--- config.mk ---
export PLATFORM = ihp-sg13g2
export DESIGN_NAME = input_vc_unit
export DESIGN_NICKNAME = d
export VERILOG_FILES = /design/src/rtl/params_noc.sv /design/src/rtl/vc_fifo.sv /design/src/rtl/input_vc_unit.sv
export SDC_FILE = /design/constraint.sdc
export NUM_CORES = 1
export LEC_CHECK = 0
export ABC_CLOCK_PERIOD_IN_PS = 1850
export BUFFER_PORTS_ARGS = -buffer_cell sg13g2_buf_2
export CAP_MARGIN = 20
export CELL_PAD_IN_SITES_DETAIL_PLACEMENT = 0
export CELL_PAD_IN_SITES_GLOBAL_PLACEMENT = 1
export CORE_MARGIN = 20
export CORE_UTILIZATION = 48
export DETAILED_ROUTE_END_ITERATION = 7
export PLACE_DENSITY_LB_ADDON = 0.1
export REMOVE_ABC_BUFFERS = 1
export SETUP_SLACK_MARGIN = 0.5
export SLEW_MARGIN = 15
export SYNTH_ARGS = -nofsm -noshare
export SYNTH_HDL_FRONTEND = slang
export SYNTH_HIERARCHICAL = 1
export SYNTH_SLANG_ARGS = --single-unit
--- constraint.sdc ---
create_clock -name clk -period 1.85 [get_ports clk]
set_input_delay 0.37 -clock clk [delete_from_list [all_inputs] [get_ports clk]]
set_output_delay 0.37 -clock clk [all_outputs]
set_load 0.02 [all_outputs]
--- src/rtl/params_noc.sv ---
// params_noc: shared NoC router types (port encoding and flit format).
package params_noc;
    localparam int PORT_W      = 3;
    localparam int FLIT_DATA_W = 16;

    typedef logic [PORT_W-1:0] inout_Port;

    typedef enum logic [1:0] {HEAD, BODY, TAIL, HEADTAIL} flit_type_t;

    typedef struct packed {
        flit_type_t             flit_type;
        inout_Port              dest_port;
        logic [FLIT_DATA_W-1:0] data;
    } flit_t;

    function automatic logic is_head_flit(flit_type_t t);
        return t == HEAD || t == HEADTAIL;
    endfunction

    function automatic logic is_tail_flit(flit_type_t t);
        return t == TAIL || t == HEADTAIL;
    endfunction
endpackage

--- src/rtl/vc_fifo.sv ---
// vc_fifo: per-VC synchronous flit FIFO; head flit is readable combinationally.
module vc_fifo
    import params_noc::*;
#(
    parameter  int BUF_DEPTH = 4,
    localparam int PW        = $clog2(BUF_DEPTH)
) (
    input  logic          clk,
    input  logic          rst_n,
    input  logic          push,
    input  logic          pop,
    input  flit_t         din,
    output flit_t         dout,
    output logic          full,
    output logic          empty,
    output logic [PW:0]   count
);
    flit_t         mem [BUF_DEPTH];
    logic [PW-1:0] wr_ptr, rd_ptr;
    logic          wr, rd;

    assign full  = count == (PW+1)'(BUF_DEPTH);
    assign empty = count == '0;
    assign wr    = push && !full;
    assign rd    = pop && !empty;
    assign dout  = mem[rd_ptr];

    always_ff @(posedge clk or negedge rst_n) begin
        if (!rst_n) begin
            wr_ptr <= '0;
            rd_ptr <= '0;
            count  <= '0;
        end else begin
            if (wr) wr_ptr <= wr_ptr + 1'b1;
            if (rd) rd_ptr <= rd_ptr + 1'b1;
            count <= count + (PW+1)'(wr) - (PW+1)'(rd);
        end
    end

    always_ff @(posedge clk) begin
        if (wr) mem[wr_ptr] <= din;
    end
endmodule

--- src/rtl/input_vc_unit.sv ---
// input_vc_unit: per-input-port VC buffers, route latch, switch requests and grant-driven dequeue.
// Defining IVC_ERROR_CHECK_EN adds a sticky protocol error flag and simulation assertions.
module input_vc_unit
    import params_noc::*;
#(
    parameter  int vc_Num    = 4,
    parameter  int BUF_DEPTH = 4,
    localparam int VC_W      = $clog2(vc_Num),
    localparam int CNT_W     = $clog2(BUF_DEPTH) + 1
) (
    input  logic              clk,
    input  logic              rst_n,
    input  logic              flit_in_valid,
    input  flit_t             flit_in,
    input  logic [VC_W-1:0]   flit_in_vc,
    output logic [vc_Num-1:0] request_o,
    output inout_Port         out_port_o [vc_Num],
    input  logic [vc_Num-1:0] grant_i,
    output logic              flit_out_valid,
    output flit_t             flit_out,
    output inout_Port         flit_out_port,
    output logic              credit_out_valid,
    output logic [VC_W-1:0]   credit_out_vc,
    output logic              error_o
);
    typedef enum logic {IDLE, ACTIVE} vc_state_t;

    vc_state_t         state_q [vc_Num];
    vc_state_t         state_d [vc_Num];
    inout_Port         port_d  [vc_Num];
    flit_t             head    [vc_Num];
    logic [CNT_W-1:0]  count   [vc_Num];
    logic [vc_Num-1:0] push, pop, full, empty, honoured, discard;
    logic [VC_W-1:0]   gsel, dsel, pop_vc;
    logic              gpop, do_pop;

    for (genvar g = 0; g < vc_Num; g++) begin : g_vc
        vc_fifo #(.BUF_DEPTH(BUF_DEPTH)) u_fifo (
            .clk   (clk),
            .rst_n (rst_n),
            .push  (push[g]),
            .pop   (pop[g]),
            .din   (flit_in),
            .dout  (head[g]),
            .full  (full[g]),
            .empty (empty[g]),
            .count (count[g])
        );
    end

    always_comb begin
        request_o = '0;
        discard   = '0;
        push      = '0;
        pop       = '0;
        gsel      = '0;
        dsel      = '0;
        for (int i = 0; i < vc_Num; i++) begin
            request_o[i] = state_q[i] == ACTIVE && count[i] != '0;
            discard[i]   = state_q[i] == IDLE && !empty[i] && !is_head_flit(head[i].flit_type);
            push[i]      = flit_in_valid && flit_in_vc == VC_W'(i) && !full[i];
        end
        honoured = grant_i & request_o;
        // One pop per cycle: lowest granted VC wins, and any grant pre-empts a discard.
        for (int i = vc_Num - 1; i >= 0; i--) begin
            if (honoured[i]) gsel = VC_W'(i);
            if (discard[i]) dsel = VC_W'(i);
        end
        gpop   = |honoured;
        do_pop = gpop || (|discard);
        pop_vc = gpop ? gsel : dsel;
        for (int i = 0; i < vc_Num; i++) begin
            pop[i]     = do_pop && pop_vc == VC_W'(i);
            state_d[i] = state_q[i];
            port_d[i]  = out_port_o[i];
            if (state_q[i] == IDLE && !empty[i] && is_head_flit(head[i].flit_type)) begin
                state_d[i] = ACTIVE;
                port_d[i]  = head[i].dest_port;
            end else if (state_q[i] == ACTIVE && pop[i] && is_tail_flit(head[i].flit_type)) begin
                state_d[i] = IDLE;
            end
        end
    end

    always_ff @(posedge clk or negedge rst_n) begin
        if (!rst_n) begin
            state_q          <= '{default: IDLE};
            out_port_o       <= '{default: '0};
            flit_out_valid   <= 1'b0;
            flit_out         <= '0;
            flit_out_port    <= '0;
            credit_out_valid <= 1'b0;
            credit_out_vc    <= '0;
        end else begin
            state_q          <= state_d;
            out_port_o       <= port_d;
            flit_out_valid   <= gpop;
            credit_out_valid <= do_pop;
            if (gpop) begin
                flit_out      <= head[gsel];
                flit_out_port <= out_port_o[gsel];
            end
            if (do_pop) credit_out_vc <= pop_vc;
        end
    end

`ifdef IVC_ERROR_CHECK_EN
    logic [vc_Num-1:0] started_q;
    logic              err_now, err_q;

    // A HEAD is only legal at the head of an ACTIVE VC before its packet's first pop.
    always_comb begin
        err_now = (flit_in_valid && full[flit_in_vc]) || ((grant_i & (grant_i - 1'b1)) != '0) ||
                  (|(grant_i & ~request_o));
        for (int i = 0; i < vc_Num; i++)
            err_now |= discard[i] || (state_q[i] == ACTIVE && started_q[i] && !empty[i] &&
                                      is_head_flit(head[i].flit_type));
    end

    always_ff @(posedge clk or negedge rst_n) begin
        if (!rst_n) begin
            started_q <= '0;
            err_q     <= 1'b0;
        end else begin
            err_q <= err_q || err_now;
            for (int i = 0; i < vc_Num; i++)
                if (state_q[i] == ACTIVE && pop[i]) started_q[i] <= !is_tail_flit(head[i].flit_type);
        end
    end

    assign error_o = err_q;

    a_no_protocol_error: assert property (@(posedge clk) disable iff (!rst_n) !err_now)
        else $error("input_vc_unit: protocol error");
`else
    assign error_o = 1'b0;
`endif
endmodule

Word level (Yosys, flattened, before mapping)

Memory sizes are Yosys's and may differ from the RTL's.
Cells that the tools add are included.

Memories: 4
Bits in writable memories: 336
Flip-flop bits (word level): 72
Output and inout port bits: 45
Word-level logic and storage cells: 188

Equal/unequal tests: 18
Order comparisons: 1
Mux-type cells: 31
$add $sub $neg: 16
Bitwise gates (word level): 6
Reductions and logical operators: 85

Memory list:

| name               | depth | width | read ports | clocked after memory_dff | write ports | line          | text |
|---|---|---|---|---|---|---|---|
| g_vc[0].u_fifo.mem | 4     | 21    | 1          | 0                        | 1           | vc_fifo.sv:18 | `flit_t mem [BUF_DEPTH];` |
| g_vc[1].u_fifo.mem | 4     | 21    | 1          | 0                        | 1           | vc_fifo.sv:18 |  |
| g_vc[2].u_fifo.mem | 4     | 21    | 1          | 0                        | 1           | vc_fifo.sv:18 |  |
| g_vc[3].u_fifo.mem | 4     | 21    | 1          | 0                        | 1           | vc_fifo.sv:18 |  |

Operators by type and width:

| operator              | count |
|---|---|
| $logic_and A1 B1 Y1   | 44 |
| $bmux W21 S2          | 1 |
| $mux W21              | 2 |
| $eq A2 B2 Y1 const B  | 12 |
| $mux W2               | 9 |
| $add A2 B1 Y2 const B | 8 |
| $mux W1               | 16 |
| $add A3 B1 Y3         | 4 |
| $eq A3 B3 Y1 const B  | 4 |
| $logic_not A1 Y1      | 12 |
| $logic_not A2 Y1      | 6 |
| $logic_not A3 Y1      | 4 |
| $reduce_bool A3 Y1    | 4 |
| $sub A3 B1 Y3         | 4 |
| $logic_or A1 B1 Y1    | 9 |
| $reduce_bool A2 Y1    | 4 |
| $reduce_or A4 Y1      | 2 |
| $bmux W3 S2           | 1 |
| $mux W3               | 2 |
| $and A4 B4 Y4         | 1 |
| $eq A2 B1 Y1 const B  | 2 |
| $not A1 Y1            | 4 |
| $ge A3 B3 Y1 const B  | 1 |
| $not A2 Y3            | 1 |

Depth between registers and ports, before layout

Gate-level depths: netlist of the first run.
An unclocked memory read counts as a cell.

Word-level depth: 16
Depth in mapped cells: 13

Cells and area by module

The synthesis of the first run kept the hierarchy.

By module, submodules not included:

| module                        | times used | area an instance (um^2) | cells each |
|---|---|---|---|
| vc_fifo at g_vc[2].u_fifo ... | 2          | 7468.1                  | 253 |
| vc_fifo at g_vc[1].u_fifo     | 1          | 7533.4                  | 254 |
| vc_fifo at g_vc[0].u_fifo     | 1          | 7486.2                  | 252 |
| input_vc_unit                 | 1          | 5543.6                  | 394 |

Least setup slack after synthesis of the first run

OpenSTA, ideal clock, no wires.

Kind: reg2reg
Start: reg g_vc[1].u_fifo.rd_ptr[0]
End: reg g_vc[3].u_fifo.count[1]
Arrival time: 1.913 ns
Data required time: 1.729 ns
Stages on the path, launching flop included: 14
Setup slack: -0.184 ns
Cell sequence: dfrbpq_1 > buf_2 > buf_4 > mux4_1 > xor2_1 > a22oi_1 > nand2b_1 > a221oi_1 > and2_1 > buf_1 > nor2b_1 > and2_1 > o21ai_1 > nor2b_1

RTL lines:

| element                | line          | text |
|---|---|---|
| start, declared        | vc_fifo.sv:19 | `logic [PW-1:0] wr_ptr, rd_ptr;` |
| start signal, assigned | vc_fifo.sv:35 | `if (rd) rd_ptr <= rd_ptr + 1'b1;` |
| end signal, assigned   | vc_fifo.sv:36 | `count <= count + (PW+1)'(wr) - (PW+1)'(rd);` |
| end, declared          | vc_fifo.sv:16 | `output logic [PW:0] count` |

==> load_flow_metrics.sql, run 1 <==
INSERT INTO impl_metrics (metric_group, metric, value, unit) VALUES
('status', 'run_status', 'finished with violations', ''),
('status', 'violated_checks', 'setup timing', ''),
('timing', 'post-route-period-util', '104', '%'),
('timing', 'slew_headroom', '85.8', '%'),
('timing', 'slew_viol_final', '0', ''),
('global_routing', 'aggregate_global_route_resource_usage', '9.44', '%'),
('timing', 'rsz0062_at_grt', 'yes', ''),
('cells_and_area', 'utilization', '61.5', '%'),
('die', 'initial_standard_cell_utilization_of_the_core', '48.7', '%'),
('die', 'floorplan.die.width', '312', 'um'),
('route', 'dr_wl_metal3', '33.9', 'mm'),
('die', 'ios', '75', ''),
('placed_design', 'post-dp-hpwl', '52.2', 'mm'),
('placed_design', 'globalplace.congestion', '0.483', ''),
('timing', 'finalHoldViolCount', '0', ''),
('clock_tree', 'post_cts_hold_buffer_count', '0', ''),
('critical_path', 'worst-r2r-cell-count', '17', ''),
('route', 'wl', '71.6', 'mm'),
('critical_path', 'crit_arrival', '2.13', 'ns'),
('route', 'vias_per_cell', '6.05', ''),
('critical_path', 'worstSetupPathType', 'reg -> reg', ''),
('die', 'std_cell_rows', '71', ''),
('route', 'antenna_left', '0', ''),
('synth', 'synth.area.top_cells', 'sg13g2_dfrbpq_1, sg13g2_mux2_1, sg13g2_mux4_1', ''),
('synth', 'portion_of_the_post_synthesis_area_used_by_sequential_elements', '56.3', '%'),
('power_and_ir_drop', 'leakagePower', '2.12', 'uW'),
('synth', 'synthesis.area', '35500', 'um2'),
('power_and_ir_drop', 'ir_drop', '26.9', 'mV'),
('synth', 'yosysTopAreaCell', 'sg13g2_dfrbpq_1', ''),
('synth', 'yosys_register_bits', '408', ''),
('power_and_ir_drop', 'power.density_cell_area', '877', 'nW/um2'),
('critical_path', 'cp_data_required_time', '2.07', 'ns'),
('synth', 'synth_most_common_cell', 'sg13g2_dfrbpq_1', ''),
('timing', 'final.min_clock_period', '1.92', 'ns'),
('route', 'drtIter0Drc', '587', ''),
('cells_and_area', 'antenna_cells_inserted', '0', ''),
('die', 'core', '72900', 'um2'),
('clock_tree', 'cts-htree-levels', '3', ''),
('synth', 'post_synth_cell_types', '39', ''),
('timing', 'max_slew.worst_pin.slew', '0.356', 'ns'),
('global_routing', 'first_global_vias', '13800', ''),
('synth', 'yosys.area.top_type_share', '56.3', '%'),
('route', 'dr.pass1.iters', '5', ''),
('clock_tree', 'number_of_clock_buffers_inserted_by_tritoncts', '60', ''),
('cells_and_area', 'nNetsFinal', '2161', ''),
('critical_path', 'internal_reg_to_reg_setup_slack', '-0.07', 'ns'),
('clock_tree', 'clk_pin_slew', '0.03', 'ns'),
('cells_and_area', 'post_route_cells_drive_above_1_share', '17.1', '%'),
('timing', 'max_freq', '0.522', 'GHz'),
('placed_design', 'io_buffers', '73', ''),
('die', 'num_tap_cells', '0', ''),
('clock_tree', 'clock_tree_from_tritoncts', 'built', ''),
('worst_hold_path', 'worst_hold_path_type', 'in -> reg', ''),
('worst_hold_path', 'worstHoldPathCells', '2', ''),
('global_routing', 'pin_count_of_the_biggest_net_entering_global_routing', '9', ''),
('die', 'floorplan.die_area', '97300', 'um2'),
('placed_design', 'placedInstanceArea', '39400', 'um2'),
('route', 'drt-wirelength-per-cell', '33.6', 'um'),
('timing', 'pins_over_their_fanout_limit', '0', ''),
('die', 'die_h', '312', 'um'),
('critical_path', 'worst-path-max-fanout', '4', ''),
('global_routing', 'wire_length_of_the_first_global_routing_pass', '106', 'mm'),
('synth', 'synth_warnings', '7', ''),
('global_routing', 'globalRouteOverflowTotal', '0', ''),
('clock_tree', 'clock_sinks', '408', ''),
('timing', 'finalSetupViolCount', '15', ''),
('route', 'wl_metal4', '911', 'um'),
('cells_and_area', 'area_growth', '26.2', '%'),
('route', 'vias', '12900', ''),
('timing', 'final.setup.worst_slack', '-0.0674', 'ns'),
('global_routing', 'grt_antenna_before_repair', '0', '');
[through the flow]
| stage | power, uW | std cells | setup TNS (ns) | worst slack [ns] |
|---|---|---|---|---|
| finish | 39300 | 2134 | -0.346 | -0.0674 |
| global route | 40900 | 2134 | -2.46 | -0.185 |
| CTS | 38900 | 2090 | 0 | 0.0378 |
| detailed placement | 30600 | 1956 | -0.545 | -0.0861 |
| global placement | 30400 | 1956 | -0.269 | -0.0715 |
| floorplan | 26800 | 1638 | -41.84 | -0.601 |
[sequential cells by signal (all words and copies together) (netlist names)]
register	cells
out_port_o	12
g_vc.u_fifo/mem	336
state_q	4
credit_out_valid	1
flit_out	21
credit_out_vc	2
g_vc.u_fifo/rd_ptr	8
flit_out_valid	1
g_vc.u_fifo/count	12
flit_out_port	3
g_vc.u_fifo/wr_ptr	8
[worst max-delay path: stages, from the launching register on]
cell             delay [ns]
sg13g2_dfrbpq_2        0.22
sg13g2_mux4_1          0.27
sg13g2_xor2_1          0.13
sg13g2_a22oi_1         0.15
sg13g2_nand2b_1        0.13
sg13g2_buf_2           0.09
sg13g2_buf_2           0.07
sg13g2_buf_2           0.07
sg13g2_buf_1           0.06
sg13g2_buf_1           0.06
sg13g2_buf_1           0.07
sg13g2_buf_1           0.07
sg13g2_buf_1           0.06
sg13g2_buf_1           0.06
sg13g2_buf_1           0.06
sg13g2_buf_2           0.08
sg13g2_a21oi_2         0.06
sg13g2_a22oi_1         0.07
[cells by family (layout without fill, tap and decap cells)]
| group | after synthesis | in the layout | synth area share, % |
|---|---|---|---|
| multiplexers | 437 | 437 | 27.1 |
| flip-flops | 408 | 408 | 56.3 |
| AND/OR/NAND/NOR | 228 | 228 | 5.75 |
| AO/OA/AOI/OAI | 188 | 188 | 5.39 |
| buffers and inverters | 116 | 512 | 4.41 |
| XOR/XNOR | 24 | 24 | 0.981 |
| other | 5 | 337 | 0.102 |
[layout make-up]
cell class | instances | area (um2) | area share, %
Sequential cell | 408 | 20000 | 44.7
Multi-Input combinational cell | 877 | 14100 | 31.4
Timing Repair Buffer | 431 | 5450 | 12.2
Clock buffer | 65 | 2750 | 6.14
Tie cell | 337 | 2450 | 5.46
Inverter | 16 | 103 | 0.231
[path summary, 6_finish.rpt]
path	endpoint	from
max	state_q[1]$_DFFE_PN0P_	g_vc[3].u_fifo/rd_ptr[0]$_DFFE_PN0P_
min	g_vc[1].u_fifo/mem[3][19]$_DFFE_PP_	flit_in[19]
max reg2reg	state_q[1]$_DFFE_PN0P_	g_vc[3].u_fifo/rd_ptr[0]$_DFFE_PN0P_
min reg2reg	flit_out[14]$_DFFE_PN0P_	flit_out[14]$_DFFE_PN0P_
max in group asynchronous	g_vc[3].u_fifo/rd_ptr[0]$_DFFE_PN0P_	rst_n
min in group asynchronous	g_vc[2].u_fifo/count[1]$_DFF_PN0_	rst_n
[cell usage in the layout, fill, tap and decap left out, types with 3 or more instances in the layout]
cell type / netlist / routed
sg13g2_and2_1: 21 / 12
sg13g2_mux4_1: 84 / 84
sg13g2_or3_1: 4 / 4
sg13g2_nor2_2: 5 / 9
sg13g2_dfrbpq_1: 408 / 395
sg13g2_a21oi_1: 58 / 54
sg13g2_nor3_2: 2 / 8
sg13g2_nand3b_1: 4 / 4
sg13g2_buf_1: 32 / 207
sg13g2_nand3_1: 33 / 33
sg13g2_dfrbpq_2: 0 / 13
sg13g2_mux2_1: 352 / 352
sg13g2_nand2_1: 19 / 15
sg13g2_or2_1: 3 / 3
sg13g2_o21ai_1: 60 / 60
sg13g2_a21o_1: 32 / 32
sg13g2_buf_4: 19 / 23
sg13g2_and3_1: 3 / 3
sg13g2_a22oi_1: 31 / 31
sg13g2_nand2_2: 8 / 12
sg13g2_and4_1: 6 / 5
sg13g2_buf_16: 2 / 85
sg13g2_inv_2: 1 / 3
sg13g2_nand2b_1: 15 / 15
sg13g2_xnor2_1: 15 / 15
sg13g2_nor3_1: 18 / 12
sg13g2_nor2b_2: 5 / 6
sg13g2_a21oi_2: 4 / 8
sg13g2_buf_2: 16 / 121
sg13g2_a221oi_1: 3 / 3
sg13g2_tiehi: 4 / 336
sg13g2_nor2_1: 72 / 68
sg13g2_nor2b_1: 7 / 6
sg13g2_buf_8: 31 / 60
sg13g2_xor2_1: 9 / 9
sg13g2_inv_1: 15 / 11
sg13g2_and2_2: 0 / 9
[routing by layer]
| layer | vias up | global-route usage [%] | part of all wire (%) |
|---|---|---|---|
| Metal1 | 6685 | - | - |
| Metal3 | 170 | 16.4 | 47 |
| Metal4 | 0 | 0.0392 | 1.3 |
| Metal5 | - | 0 | 0 |
| Metal2 | 6052 | 21.8 | 51 |
[repair_timing]
action,in CTS,in global routing
setup endpoints to repair,385,372
resized for setup,140,97
cloned,0,0
setup buffers,69,44
pin swaps,32,22
[where the power goes]
part	internal, uW	total, uW	switching [uW]
registers	17800	19400	1600
clock network	4720	7310	2590
logic	7130	12600	5470
total	29700	39300	9650
Note: power is estimated with default switching activity, not from simulation.
==> run 2, diff against run 1 <==
PLACE_DENSITY = 0.86   (was not set)
PLACE_DENSITY_LB_ADDON = not set   (was 0.1)
==> load_flow_metrics.sql, run 2 (synthesized netlist as in run 1, its figures left out) <==
INSERT INTO impl_metrics (metric_group, metric, value, unit) VALUES
('worst_hold_path', 'worstHoldPathCells', '2', ''),
('clock_tree', 'number_of_clock_buffers_inserted_by_tritoncts', '60', ''),
('status', 'run_status', 'finished with violations', ''),
('power_and_ir_drop', 'p_sw_share', '24.6', '%'),
('cells_and_area', 'regMostFlops', 'g_vc.u_fifo/mem', ''),
('die', 'num_tap_cells', '0', ''),
('timing', 'final.setup.worst_slack', '-0.0653', 'ns'),
('critical_path', 'worstSetupPathType', 'reg -> reg', ''),
('cells_and_area', 'nNetsFinal', '2159', ''),
('die', 'floorplan.die.width', '312', 'um'),
('timing', 'slew_headroom', '80.9', '%'),
('cells_and_area', 'antenna_cells_inserted', '0', ''),
('route', 'drtIter0Drc', '653', ''),
('placed_design', 'post-dp-hpwl', '50.7', 'mm'),
('power_and_ir_drop', 'internal-power', '29800', 'uW'),
('power_and_ir_drop', 'switching_power', '9700', 'uW'),
('die', 'ios', '75', ''),
('timing', 'max_slew.worst_pin.slew', '0.479', 'ns'),
('die', 'core', '72900', 'um2'),
('power_and_ir_drop', 'share_of_total_power_in_sequential_cells', '49.4', '%'),
('route', 'dr_wl_metal3', '31.8', 'mm'),
('status', 'violated_checks', 'setup timing', ''),
('critical_path', 'end_kind', 'flip-flop', ''),
('timing', 'post-route-period-util', '104', '%'),
('worst_hold_path', 'hold_path.startpoint', 'flit_in[5]', ''),
('placed_design', 'placement.setup.worst_slack', '-0.0619', 'ns'),
('power_and_ir_drop', 'leakagePower', '2.14', 'uW'),
('global_routing', 'grt_antenna_before_repair', '0', ''),
('clock_tree', 'clk_pin_slew', '0.03', 'ns'),
('power_and_ir_drop', 'power.share.clock', '18.5', '%'),
('critical_path', 'critical_path.startpoint_type', 'flip-flop', ''),
('clock_tree', 'clk-insertion-delay-late', '0.35', 'ns'),
('cells_and_area', 'layout.cells.most_common_list', 'sg13g2_dfrbpq_1, sg13g2_mux2_1, sg13g2_tiehi', ''),
('critical_path', 'worst-r2r-cell-count', '14', ''),
('worst_hold_path', 'hold_end', 'g_vc[1].u_fifo/mem[1][5]$_DFFE_PP_', ''),
('cells_and_area', 'utilization', '61.9', '%'),
('route', 'wl', '71.2', 'mm'),
('cells_and_area', 'area_growth', '27.1', '%'),
('placed_design', 'globalplace.congestion', '0.492', ''),
('timing', 'slew_viol_final', '0', ''),
('die', 'die_h', '312', 'um'),
('timing', 'post_route_worst_hold_slack', '0.229', 'ns'),
('power_and_ir_drop', 'combPwrFrac', '32.1', '%'),
('cells_and_area', 'finalInstanceArea', '45100', 'um2'),
('global_routing', 'pin_count_of_the_biggest_net_entering_global_routing', '9', ''),
('timing', 'rsz0062_at_grt', 'yes', ''),
('route', 'wl_metal4', '2.18', 'mm'),
('critical_path', 'worst-path-max-fanout', '4', ''),
('cells_and_area', 'layout.filler_cells', '3316', ''),
('critical_path', 'internal_reg_to_reg_setup_slack', '-0.07', 'ns'),
('die', 'initial_standard_cell_utilization_of_the_core', '48.7', '%'),
('cells_and_area', 'layout.cells.most_common', 'sg13g2_dfrbpq_1', ''),
('clock_tree', 'ctsRootBufferMaster', 'sg13g2_buf_8', ''),
('worst_hold_path', 'worst_hold_path_type', 'in -> reg', ''),
('die', 'std_cell_rows', '71', ''),
('timing', 'finalHoldViolCount', '0', ''),
('route', 'wl_metal2', '37.1', 'mm'),
('route', 'route.top_layer_used', 'Metal5', ''),
('global_routing', 'wire_length_of_the_first_global_routing_pass', '104', 'mm'),
('flow_run', 'max_cap_viol_count', '0', ''),
('timing', 'final.min_clock_period', '1.92', 'ns'),
('route', 'vias_per_cell', '6.18', ''),
('route', 'antenna_left', '0', ''),
('cells_and_area', 'post_route_cells_drive_above_1_share', '18.1', '%'),
('placed_design', 'io_buffers', '73', ''),
('global_routing', 'aggregate_global_route_resource_usage', '9.09', '%'),
('power_and_ir_drop', 'power.density_cell_area', '874', 'nW/um2'),
('timing', 'finalSetupTns', '-0.363', 'ns'),
('power_and_ir_drop', 'ir_drop', '21.9', 'mV'),
('timing', 'finalSetupViolCount', '10', ''),
('route', 'dr.pass1.iters', '7', ''),
('global_routing', 'globalRouteOverflowTotal', '0', ''),
('die', 'floorplan.die_area', '97300', 'um2'),
('clock_tree', 'clock_sinks', '408', ''),
('cells_and_area', 'reg_top3', 'g_vc.u_fifo/mem (336), flit_out (21)', ''),
('placed_design', 'placedInstanceArea', '39200', 'um2'),
('clock_tree', 'cts-root-to-sink-buffers', '3', ''),
('critical_path', 'cp_data_required_time', '2.08', 'ns'),
('timing', 'final_worst_clock_skew', '0.0121', 'ns'),
('clock_tree', 'clock_tree_from_tritoncts', 'built', ''),
('critical_path', 'crit_arrival', '2.15', 'ns'),
('critical_path', 'rr_startpoint', 'g_vc[3].u_fifo/rd_ptr[0]$_DFFE_PN0P_', ''),
('critical_path', 'r2r-end', 'g_vc[1].u_fifo/count[1]$_DFF_PN0_', ''),
('timing', 'max_freq', '0.522', 'GHz'),
('route', 'drcViolationCount', '0', ''),
('global_routing', 'first_global_vias', '13700', ''),
('route', 'vias', '13200', ''),
('route', 'drt-wirelength-per-cell', '33.4', 'um'),
('timing', 'pins_over_their_fanout_limit', '0', ''),
('cells_and_area', 'largest_reg_flops', '336', ''),
('clock_tree', 'cts-htree-levels', '3', '');
run 2: changes by cell type in the layout (fill, tap and decap cells not counted), moves of 4 or more:
cell	previous run	this run
sg13g2_buf_4	23	13
sg13g2_and2_1	12	8
sg13g2_nor2_1	68	61
sg13g2_buf_1	207	200
sg13g2_nor2_2	9	16
sg13g2_buf_8	60	65
sg13g2_buf_16	85	92
sg13g2_and2_2	9	13
run 2: worst max-delay path, stage by stage (launching register included):
cell             delay (ns)
sg13g2_dfrbpq_2        0.22
sg13g2_mux4_1          0.25
sg13g2_buf_4           0.09
sg13g2_xor2_1          0.12
sg13g2_a22oi_1         0.13
sg13g2_nand2b_1        0.14
sg13g2_a221oi_1        0.16
sg13g2_buf_2           0.13
sg13g2_buf_8           0.08
sg13g2_a21oi_2         0.05
sg13g2_buf_1           0.10
sg13g2_nor2b_2         0.11
sg13g2_nand2_2         0.06
sg13g2_o21ai_1         0.05
sg13g2_mux2_1          0.12
run 2: layout make-up:
class                   instances  area, um2  share of cell area [%]
flip-flops and latches        408      20000                    44.4
clock buffers                  65       2750                    6.10
repair buffers                429       5720                    12.7
tie cells                     337       2450                    5.42
inverters                      16       96.2                   0.213
multi-input cells             877      14100                    31.2
run 2: how the worst max path moves through the flow:
| stage | startpoint | end | slack [ns] | depth (start not counted) |
|---|---|---|---|---|
| after floorplan | g_vc[0].u_fifo/rd_ptr[0]$_DFFE_PN0P_ | g_vc[3].u_fifo/count[1]$_DFF_PN0_ | -0.60 | 10 |
| after global placement | g_vc[0].u_fifo/rd_ptr[0]$_DFFE_PN0P_ | g_vc[1].u_fifo/count[0]$_DFF_PN0_ | 0.0002 | 12 |
| after detailed placement | g_vc[3].u_fifo/rd_ptr[0]$_DFFE_PN0P_ | g_vc[1].u_fifo/count[0]$_DFF_PN0_ | -0.06 | 12 |
| after CTS | g_vc[1].u_fifo/rd_ptr[0]$_DFFE_PN0P_ | g_vc[3].u_fifo/count[1]$_DFF_PN0_ | 0.11 | 10 |
| after global routing | g_vc[3].u_fifo/rd_ptr[0]$_DFFE_PN0P_ | g_vc[2].u_fifo/rd_ptr[1]$_DFFE_PN0P_ | -0.15 | 12 |
| final | g_vc[3].u_fifo/rd_ptr[0]$_DFFE_PN0P_ | g_vc[1].u_fifo/count[1]$_DFF_PN0_ | -0.07 | 14 |
run 2: timing repair:
item | CTS | global route
pin swaps | 33 | 41
setup endpoints to repair | 364 | 365
gates resized for setup | 138 | 132
hold endpoints to repair | 0 | 0
hold buffers | 0 | 0
setup buffers | 67 | 73
run 2: power by group through the flow:
stage	clock network, uW	registers (uW)	logic (uW)
after global placement	0	19400	10500
after CTS	7310	19500	11700
after floorplan	0	19600	7180
final	7300	19500	12700
after global routing	7620	19800	13600
after detailed placement	0	19500	10700
run 2: metal layers:
layer,vias up,track usage [%]
Metal1,6674,-
Metal2,6181,21.6
Metal3,312,15.2
Metal4,3,0.113
Metal5,-,0
run 2: metrics by stage:
stage	power (uW)	cells
floorplan	26800	1638
global placement	29900	1927
detailed placement	30200	1927
CTS	38500	2059
global route	41000	2132
finish	39500	2132
==> run 3, diff against run 2 <==
GPL_TIMING_DRIVEN = 0   (was not set)
==> load_flow_metrics.sql, run 3 (synthesized netlist as in run 1, its figures left out) <==
INSERT INTO impl_metrics (metric_group, metric, value, unit) VALUES
('flow_run', 'max_cap_viol_count', '0', ''),
('critical_path', 'critical_path.cell_chain', 'buf_8 > buf_16 > mux4_1 > buf_2 > nand2b_1 > a221oi_1 > o21ai_1 > o21ai_1 > buf_1 > and2_2 > buf_2 > nor2b_2 > and2_2 > o21ai_1 > nor2b_1', ''),
('route', 'vias', '13800', ''),
('clock_tree', 'clock_tree_from_tritoncts', 'built', ''),
('global_routing', 'pin_count_of_the_biggest_net_entering_global_routing', '9', ''),
('cells_and_area', 'layout.cells.most_common_list', 'sg13g2_dfrbpq_1, sg13g2_mux2_1, sg13g2_tiehi', ''),
('timing', 'max_freq', '0.468', 'GHz'),
('power_and_ir_drop', 'power.density_cell_area', '892', 'nW/um2'),
('critical_path', 'worstSetupPathType', 'reg -> reg', ''),
('cells_and_area', 'layoutNonFillerInstCount', '2118', ''),
('cells_and_area', 'regMostFlops', 'g_vc.u_fifo/mem', ''),
('critical_path', 'cp_data_required_time', '2.08', 'ns'),
('timing', 'final.min_clock_period', '2.14', 'ns'),
('critical_path', 'critical-path-max-stage-delay', '0.28', 'ns'),
('critical_path', 'internal_reg_to_reg_setup_slack', '-0.29', 'ns'),
('timing', 'finalSetupViolCount', '25', ''),
('cells_and_area', 'largest_reg_flops', '336', ''),
('route', 'drcViolationCount', '0', ''),
('critical_path', 'critical_path.startpoint_type', 'flip-flop', ''),
('critical_path', 'end_kind', 'flip-flop', ''),
('die', 'initial_standard_cell_utilization_of_the_core', '48.7', '%'),
('timing', 'rsz0062_at_grt', 'yes', ''),
('route', 'drtIter0Drc', '792', ''),
('global_routing', 'grt_antenna_before_repair', '0', ''),
('timing', 'finalHoldViolCount', '0', ''),
('power_and_ir_drop', 'ir_drop', '23.6', 'mV'),
('cells_and_area', 'area_growth', '26.0', '%'),
('placed_design', 'place.detailed.instances', '1915', ''),
('power_and_ir_drop', 'combPwrFrac', '32.9', '%'),
('power_and_ir_drop', 'power.share.clock', '18.4', '%'),
('die', 'core', '72900', 'um2'),
('power_and_ir_drop', 'p_sw_share', '25.4', '%'),
('power_and_ir_drop', 'leakagePower', '2.17', 'uW'),
('critical_path', 'critical-path-slowest-cell', 'sg13g2_mux4_1', ''),
('placed_design', 'post-dp-hpwl', '58.9', 'mm'),
('die', 'floorplan.die_area', '97300', 'um2'),
('clock_tree', 'number_of_clock_buffers_inserted_by_tritoncts', '60', ''),
('placed_design', 'placement.setup.worst_slack', '-1.03', 'ns'),
('cells_and_area', 'nNetsFinal', '2145', ''),
('placed_design', 'io_buffers', '73', ''),
('clock_tree', 'clock_sinks', '408', ''),
('timing', 'slew_headroom', '79.6', '%'),
('placed_design', 'globalplace.congestion', '0.492', ''),
('die', 'die_h', '312', 'um'),
('route', 'dr.pass1.iters', '5', ''),
('critical_path', 'worst-path-max-fanout', '4', ''),
('critical_path', 'crit_buf_inv', '5', ''),
('critical_path', 'crit_arrival', '2.36', 'ns'),
('cells_and_area', 'utilization', '61.3', '%'),
('route', 'drt-wirelength-per-cell', '38.9', 'um'),
('route', 'antenna_left', '0', ''),
('clock_tree', 'clk-insertion-delay-late', '0.35', 'ns'),
('route', 'vias_per_cell', '6.51', ''),
('clock_tree', 'post_cts_hold_buffer_count', '0', ''),
('status', 'run_status', 'finished with violations', ''),
('critical_path', 'critPathMostFrequentCell', 'sg13g2_o21ai_1', ''),
('global_routing', 'first_global_vias', '14100', ''),
('critical_path', 'path_delay_family', 'compound AO/OA/AOI/OAI gates', ''),
('clock_tree', 'cts-htree-levels', '3', ''),
('die', 'ios', '75', ''),
('timing', 'max_slew.worst_pin.slew', '0.513', 'ns'),
('power_and_ir_drop', 'internal-power', '29700', 'uW'),
('cells_and_area', 'finalInstanceArea', '44700', 'um2'),
('power_and_ir_drop', 'total_power_draw', '39900', 'uW'),
('die', 'num_tap_cells', '0', ''),
('die', 'std_cell_rows', '71', ''),
('cells_and_area', 'reg_top3', 'g_vc.u_fifo/mem (336), flit_out (21)', ''),
('clock_tree', 'cts-root-to-sink-buffers', '3', ''),
('timing', 'post-route-period-util', '115', '%'),
('timing', 'slew_viol_final', '0', ''),
('cells_and_area', 'antenna_cells_inserted', '0', ''),
('timing', 'final_worst_clock_skew', '0.00981', 'ns'),
('clock_tree', 'clk_pin_slew', '0.03', 'ns'),
('timing', 'pins_over_their_fanout_limit', '0', ''),
('global_routing', 'globalRouteOverflowTotal', '0', ''),
('clock_tree', 'ctsRootBufferMaster', 'sg13g2_buf_8', ''),
('die', 'floorplan.die.width', '312', 'um'),
('timing', 'final.setup.worst_slack', '-0.286', 'ns'),
('placed_design', 'placedInstanceArea', '38600', 'um2'),
('cells_and_area', 'layout.cells.most_common', 'sg13g2_dfrbpq_1', ''),
('cells_and_area', 'post_route_cells_drive_above_1_share', '17.1', '%'),
('power_and_ir_drop', 'switching_power', '10200', 'uW'),
('power_and_ir_drop', 'share_of_total_power_in_sequential_cells', '48.7', '%'),
('global_routing', 'aggregate_global_route_resource_usage', '10.6', '%'),
('global_routing', 'wire_length_of_the_first_global_routing_pass', '117', 'mm'),
('worst_hold_path', 'worst_hold_path_type', 'in -> reg', ''),
('status', 'violated_checks', 'setup timing', ''),
('route', 'wl', '82.5', 'mm');
## run 3: cell type report
class	count	area, um2
clock buffer	65	2750
fill	3250	28200
inverter	16	92.5
multi-input combinational	877	14100
sequential	408	20000
tie	337	2450
timing repair buffer	415	5370
## run 3: repair_timing
| action | in CTS | in global routing |
|---|---|---|
| setup buffers | 105 | 33 |
| endpoints found under the hold margin | 0 | 0 |
| setup endpoints to repair | 408 | 401 |
| gates resized for setup | 258 | 131 |
| pin swaps | 30 | 26 |
## run 3: worst paths after layout
| check | from | end | cells past startpoint |
|---|---|---|---|
| worst max-delay path | g_vc[3].u_fifo/rd_ptr[0]$_DFFE_PN0P_ | g_vc[3].u_fifo/count[1]$_DFF_PN0_ | 15 |
| worst min-delay path | flit_in[19] | g_vc[1].u_fifo/mem[0][19]$_DFFE_PP_ | 2 |
| worst max register to register | g_vc[3].u_fifo/rd_ptr[0]$_DFFE_PN0P_ | g_vc[3].u_fifo/count[1]$_DFF_PN0_ | 15 |
| worst min register to register | flit_out[13]$_DFFE_PN0P_ | flit_out[13]$_DFFE_PN0P_ | 2 |
| max in group asynchronous | rst_n | g_vc[2].u_fifo/rd_ptr[1]$_DFFE_PN0P_ | 4 |
| min in group asynchronous | rst_n | flit_out[2]$_DFFE_PN0P_ | 2 |
## run 3: power groups by stage
| stage | sequential (uW) | clock (uW) | combinational [uW] |
|---|---|---|---|
| after global placement | 20200 | 0 | 9580 |
| after global routing | 19700 | 7610 | 13900 |
| after CTS | 19400 | 7300 | 12300 |
| after detailed placement | 19400 | 0 | 10900 |
| after floorplan | 19600 | 0 | 7180 |
| final | 19400 | 7330 | 13100 |
## run 3: per-layer routing
layer,wire (um),vias to the layer above,track usage (%),share of wire (%)
Metal1,-,6674,-,-
Metal2,42100,6597,25.7,51
Metal3,36500,504,17.2,44
Metal4,3780,10,0.445,4.6
Metal5,47,-,0.0315,0.057
## run 3: per-stage QoR
| stage | TNS, ns | hold WS [ns] |
|---|---|---|
| after floorplan | -41.84 | 0.281 |
| after global placement | -332.84 | 0.294 |
| after detailed placement | -149.12 | 0.281 |
| after CTS | -0.549 | 0.207 |
| after global routing | -6.43 | 0.208 |
| final | -4.49 | 0.241 |
